### config.mk
export PLATFORM = asap7
export DESIGN_NAME = pipeline_hazard_ctrl
export DESIGN_NICKNAME = d
export VERILOG_FILES = /design/src/rtl/pipe_pkg.sv /design/src/rtl/pipeline_hazard_ctrl_hazard_detect.sv /design/src/rtl/pipeline_hazard_ctrl.sv
export SDC_FILE = /design/constraint.sdc
export NUM_CORES = 1
export LEC_CHECK = 0
export BUFFER_PORTS_ARGS = -buffer_cell BUFx4_ASAP7_75t_R
export CAP_MARGIN = 40
export CELL_PAD_IN_SITES_DETAIL_PLACEMENT = 0
export CELL_PAD_IN_SITES_GLOBAL_PLACEMENT = 1
export CORE_MARGIN = 1.2
export CORE_UTILIZATION = 35
export CORNER = WC
export DETAILED_ROUTE_END_ITERATION = 10
export PLACE_DENSITY = 0.71
export SYNTH_ARGS = -nofsm -noshare
export SYNTH_HDL_FRONTEND = slang
export SYNTH_SLANG_ARGS = --single-unit
### constraint.sdc
# times in ps, capacitances in fF
create_clock -name clk -period 375 [get_ports clk]
set_input_delay 18.75 -clock clk [delete_from_list [all_inputs] [get_ports clk]]
set_output_delay 18.75 -clock clk [all_outputs]
set_load 2 [all_outputs]
### src/rtl/pipe_pkg.sv
// Shared definitions for the 5-stage pipeline: hazard FSM encodings, register
// address width and the control-field bubble pattern loaded by flushed stages.
package pipe_pkg;

    localparam int REG_AW = 3;

    typedef enum logic [1:0] {
        ST_RUN        = 2'd0,
        ST_LOAD_STALL = 2'd1,
        ST_MEM_WAIT   = 2'd2,
        ST_ILLEGAL    = 2'd3
    } state_t;

    // Control fields carried by ID/EX and EX/MEM; a flush loads CTRL_BUBBLE.
    typedef struct packed {
        logic       reg_write;
        logic       mem_to_reg;
        logic       mem_read;
        logic       mem_write;
        logic       branch;
        logic       alu_src;
        logic       reg_dst;
        logic [1:0] alu_op;
    } ctrl_t;

    localparam ctrl_t CTRL_BUBBLE = '0;

endpackage

### src/rtl/pipeline_hazard_ctrl_hazard_detect.sv
// Combinational hazard terms: load-use against the ID operands, branch taken
// in MEM, and a data-memory access that has not completed this cycle.
module hazard_detect
    import pipe_pkg::*;
#(
    parameter int RAW = REG_AW
) (
    input  logic [RAW-1:0] id_rs,
    input  logic [RAW-1:0] id_rt,
    input  logic           id_uses_rt,
    input  logic           ex_mem_read,
    input  logic [RAW-1:0] ex_rd,
    input  logic           mem_branch,
    input  logic           mem_zero,
    input  logic           mem_access,
    input  logic           mem_ready,
    output logic           load_use,
    output logic           taken,
    output logic           mem_busy
);

    // R0 is hardwired to zero, so a load targeting it can never feed a consumer.
    assign load_use = ex_mem_read && (ex_rd != '0) &&
                      ((ex_rd == id_rs) || (id_uses_rt && (ex_rd == id_rt)));
    assign taken    = mem_branch & mem_zero;
    assign mem_busy = mem_access & ~mem_ready;

endmodule

### src/rtl/pipeline_hazard_ctrl.sv
// Pipeline hazard sequencer: stall/flush/hold decode, memory-wait timeout and
// saturating stall/flush event counters.
//
// state         | meaning
// ST_RUN        | normal issue, all hazards evaluated
// ST_LOAD_STALL | one bubble cycle after a load-use stall, load_use masked
// ST_MEM_WAIT   | whole pipe held until mem_ready or timeout
// ST_ILLEGAL    | unreachable, decodes as RUN and recovers next cycle
module pipeline_hazard_ctrl
    import pipe_pkg::*;
#(
    parameter int REG_AW      = pipe_pkg::REG_AW,
    parameter int CNT_W       = 16,
    parameter int MEM_TIMEOUT = 15
) (
    input  logic              clk,
    input  logic              rst,
    input  logic [REG_AW-1:0] id_rs,
    input  logic [REG_AW-1:0] id_rt,
    input  logic              id_uses_rt,
    input  logic              ex_mem_read,
    input  logic [REG_AW-1:0] ex_rd,
    input  logic              mem_branch,
    input  logic              mem_zero,
    input  logic              mem_access,
    input  logic              mem_ready,
    output logic              pc_write,
    output logic              if_id_write,
    output logic              if_id_flush,
    output logic              id_ex_flush,
    output logic              ex_mem_flush,
    output logic              pipe_hold,
    output logic              pc_src,
    output logic              mem_error,
    output logic [CNT_W-1:0]  stall_count,
    output logic [CNT_W-1:0]  flush_count,
    output logic [1:0]        state
);

    localparam int WAIT_W = $clog2(MEM_TIMEOUT + 1);
    localparam logic [WAIT_W:0] TIMEOUT_LIM = (WAIT_W + 1)'(MEM_TIMEOUT);

    state_t            state_q, state_d;
    logic [WAIT_W-1:0] wait_cnt, wait_d;
    logic              load_use, taken, mem_busy;
    logic              stall_inc, flush_inc, err_set;
    logic [WAIT_W:0]   wait_plus;

    hazard_detect #(.RAW(REG_AW)) u_hazard_detect (
        .id_rs       (id_rs),
        .id_rt       (id_rt),
        .id_uses_rt  (id_uses_rt),
        .ex_mem_read (ex_mem_read),
        .ex_rd       (ex_rd),
        .mem_branch  (mem_branch),
        .mem_zero    (mem_zero),
        .mem_access  (mem_access),
        .mem_ready   (mem_ready),
        .load_use    (load_use),
        .taken       (taken),
        .mem_busy    (mem_busy)
    );

    assign wait_plus = {1'b0, wait_cnt} + (WAIT_W + 1)'(1);

    always_comb begin
        pc_write     = 1'b1;
        if_id_write  = 1'b1;
        if_id_flush  = 1'b0;
        id_ex_flush  = 1'b0;
        ex_mem_flush = 1'b0;
        pipe_hold    = 1'b0;
        pc_src       = 1'b0;
        state_d      = ST_RUN;
        wait_d       = '0;
        stall_inc    = 1'b0;
        flush_inc    = 1'b0;
        err_set      = 1'b0;

        case (state_q)
            ST_MEM_WAIT: begin
                if (!mem_ready) begin
                    pipe_hold   = 1'b1;
                    pc_write    = 1'b0;
                    if_id_write = 1'b0;
                    // The cycle whose increment reaches the limit is the last held one.
                    if (wait_plus >= TIMEOUT_LIM) begin
                        err_set = 1'b1;
                    end else begin
                        state_d = ST_MEM_WAIT;
                        wait_d  = (wait_cnt == '1) ? wait_cnt : wait_plus[WAIT_W-1:0];
                    end
                end
            end
            ST_RUN, ST_LOAD_STALL: begin
                if (mem_busy) begin
                    pipe_hold   = 1'b1;
                    pc_write    = 1'b0;
                    if_id_write = 1'b0;
                    state_d     = ST_MEM_WAIT;
                    wait_d      = WAIT_W'(1);
                end else if (taken) begin
                    pc_src       = 1'b1;
                    if_id_flush  = 1'b1;
                    id_ex_flush  = 1'b1;
                    ex_mem_flush = 1'b1;
                    flush_inc    = 1'b1;
                end else if (load_use && state_q == ST_RUN) begin
                    pc_write    = 1'b0;
                    if_id_write = 1'b0;
                    id_ex_flush = 1'b1;
                    stall_inc   = 1'b1;
                    state_d     = ST_LOAD_STALL;
                end
            end
            default: ;
        endcase
    end

    always_ff @(posedge clk or posedge rst) begin
        if (rst) begin
            state_q     <= ST_RUN;
            wait_cnt    <= '0;
            mem_error   <= 1'b0;
            stall_count <= '0;
            flush_count <= '0;
        end else begin
            state_q  <= state_d;
            wait_cnt <= wait_d;
            if (err_set)
                mem_error <= 1'b1;
            if (stall_inc && stall_count != '1)
                stall_count <= stall_count + CNT_W'(1);
            if (flush_inc && flush_count != '1)
                flush_count <= flush_count + CNT_W'(1);
        end
    end

    assign state = state_q;

endmodule

==> impl_metrics.env <==
export IMPL_die_area_um2=144
export IMPL_synth_seq_cells=39
export IMPL_hp_class="in2async"
export IMPL_ant_nets=0
export IMPL_m2_length_um=240
export IMPL_post_route_period_util_pct=111
export IMPL_max_freq_mhz=2390
export IMPL_num_fill_cells=482
export IMPL_die_width_um=12.0
export IMPL_synth_area_per_cell_um2=0.147
export IMPL_area_growth_synth_to_final_pct=48.6
export IMPL_worst_setup_path_type="reg2reg"
export IMPL_synth_area_um2=32.2
export IMPL_numCtsBuffers=5
export IMPL_drv_slew=0
export IMPL_pwr_share_comb_pct=58.4
export IMPL_violations="negative setup slack"
export IMPL_yosysTopAreaCellShare_pct=46.0
export IMPL_gp_congestion=0.544
export IMPL_ir_drop_uv=2630
export IMPL_p_leak_nw=546
export IMPL_grt_pass1_wl_um=1050
export IMPL_grt_max_degree=40
export IMPL_async_reset_ff_share_pct=100
export IMPL_cp_required_ps=424
export IMPL_drt_iter0_drc=43
export IMPL_worst_pin_slew_ps=258
export IMPL_crit_fanout=6
export IMPL_rsz0062_at_grt="true"
export IMPL_power_density_nw_per_um2=9830
export IMPL_crit_arrival_ps=467
export IMPL_synth_area_leaders="DFFASRHQNx1 (46%), XNOR2x1 (7.6%), XNOR2x2 (7.5%)"
export IMPL_core_area_um2=87.2
export IMPL_rows=34
export IMPL_portBuffers=58
export IMPL_fin_nets=398
export IMPL_dp_slack_ps=-38.3
export IMPL_drv_cap=0
export IMPL_start_kind="register"
export IMPL_total_power_mw=0.470
export IMPL_cp_end_kind="register"
export IMPL_setup_viol=35
export IMPL_io_pins=59
export IMPL_ys_flop_type="DFFASRHQNx1"
export IMPL_m4_length_um=61
export IMPL_hpwlAfterDp_um=511
export IMPL_clkTransAtPathRegs_ps=52
export IMPL_status="complete, but fails checks"
export IMPL_yosysWarnings=1
export IMPL_finalHoldViolCount=0
export IMPL_die_h_um=12.0
export IMPL_post_route_drc_count=0
export IMPL_yosysSeqAreaShare_pct=46.0
export IMPL_utilization_pct=54.8
export IMPL_internal_power_mw=0.300
export IMPL_routed_wl_um=634
export IMPL_cts_tree="built"
export IMPL_worst_slack_ps=-42.9
export IMPL_initial_core_util_pct=36.9
export IMPL_p_sw_share_pct=36.0
export IMPL_first_pass_iters=3
export IMPL_p_sw_mw=0.169
export IMPL_grt_pass1_vias=2334
export IMPL_drive_gt1_share_pct=49.2
export IMPL_finalCriticalPeriod_ps=418
export IMPL_htreeDepth=2
export IMPL_hold_worst_slack_ps=6.85
export IMPL_slew_headroom_pct=19.3
export IMPL_setup_tns_ps=-919
export IMPL_grt_total_usage_pct=5.45
export IMPL_ys_types=31
export IMPL_seq_power_share_pct=32.9
export IMPL_pwr_share_clk_pct=8.7
export IMPL_clock_sinks=39
export IMPL_n_antenna_cell=0
export IMPL_drt_vias_per_instance=5.39
export IMPL_wl_per_cell_um=1.42
export IMPL_gr_total_overflow=0
export IMPL_root_buffer="BUFx2"
export IMPL_clockBufferDepth=2
export IMPL_route_m3_wl_um=305
export IMPL_finClkSkew_ps=7.93
export IMPL_yosysTopAreaCell="DFFASRHQNx1"
export IMPL_insertion_delay_ps=78
export IMPL_vias=2415
export IMPL_syn_inst=219
[cells in the mapped netlist (all sizes together) (7+ instances only)]
cell       count
BUF            9
AND4           9
INV           44
OA21           7
AND2           7
AND3          16
NOR2          11
DFFASRHQN     39
OR4            7
XNOR2         29
OR3           10
[repair_timing]
action | 4_1_cts | 5_1_grt
gates resized for setup | 22 | 8
pin swaps | 24 | 9
gates cloned | 1 | 0
hold buffers | 1 | 1
setup buffers | 12 | 1
endpoints found under the hold margin | 1 | 1
setup endpoints to repair | 37 | 39
[layer usage]
layer / global-route usage, % / share of wire [%]
M2: 11.2 / 38
M3: 10.7 / 48
M4: 2.73 / 9.6
M5: 2.09 / 4.3
M6: 0 / 0
M7: 0 / 0
[cell families after synthesis]
group                  share of synthesized area, %
AND/OR/NAND/NOR                                22.7
buffers and inverters                          8.61
flip-flops                                     46.0
XOR/XNOR                                       15.6
AO/OA/AOI/OAI                                  7.03
other                                         0.136
[metrics by stage]
step | cell area, µm² | instances
3_3_place_gp | 45.2 | 426
3_5_place_dp | 45.2 | 426
4_1_cts | 47.2 | 446
2_1_floorplan | 34.1 | 257
6_report | 47.8 | 448
5_1_grt | 47.8 | 448
[state kept, by name, indices dropped and copies added, names as in the netlist]
signal and cells:
stall_count 16, mem_error 1, wait_cnt 4, state 2, flush_count 16
[worst max-delay path, stage by stage, from the launching register on]
cell	delay [ps]
DFFASRHQNx1	101
OR5x2	92
OR5x1	99
BUFx3	48
AND3x1	30
XNOR2x1	18
[power by group through the flow]
stage	registers (mW)	clock network, mW	logic (mW)
detailed placement	0.159	0	0.260
finish	0.155	0.0409	0.274
floorplan	0.175	0	0.126
CTS	0.155	0.0418	0.270
global placement	0.159	0	0.259
global route	0.157	0.0450	0.288
[placed cells by master, fill, tap and decap left out, drive strengths merged]
cell type and n:
AO211 1, TIEHI 39, BUF 132, AND4 9, OA21 7, OR2 4
OAI21 5, AND3 16, OR4 7, INV 44, AND2 7, XNOR2 29
DFFASRHQN 39, NOR2 11, OR3 10, OR5 5, OA211 2, NOR3 1
NAND2 4, AOI21 2, XOR2 1, AO21 3, AND5 2
[final cells by class]
cell class | count | area [µm²] | share of cell area (%)
Multi-Input combinational cell | 126 | 15.3 | 32.0
Sequential cell | 39 | 14.8 | 30.9
Timing Repair Buffer | 126 | 11.6 | 24.3
Inverter | 44 | 1.98 | 4.15
Tap cell | 68 | 1.98 | 4.15
Tie cell | 39 | 1.71 | 3.57
Clock buffer | 6 | 0.437 | 0.915
[final timing paths]
| path | start | to | slack [ps] | cells past startpoint |
|---|---|---|---|---|
| setup / recovery | stall_count[3] | stall_count[5] | -43 | 5 |
| hold / removal | rst | wait_cnt[3] | 7 | 2 |
| max in group asynchronous | rst | stall_count[14] | 303 | 2 |
| hold reg to reg | mem_error | mem_error | 80 | 1 |
| setup reg to reg | stall_count[3] | stall_count[5] | -43 | 5 |
| min in group clk | mem_access | wait_cnt[0] | 13 | 3 |
No activity file was read; power rests on OpenSTA's default activity.
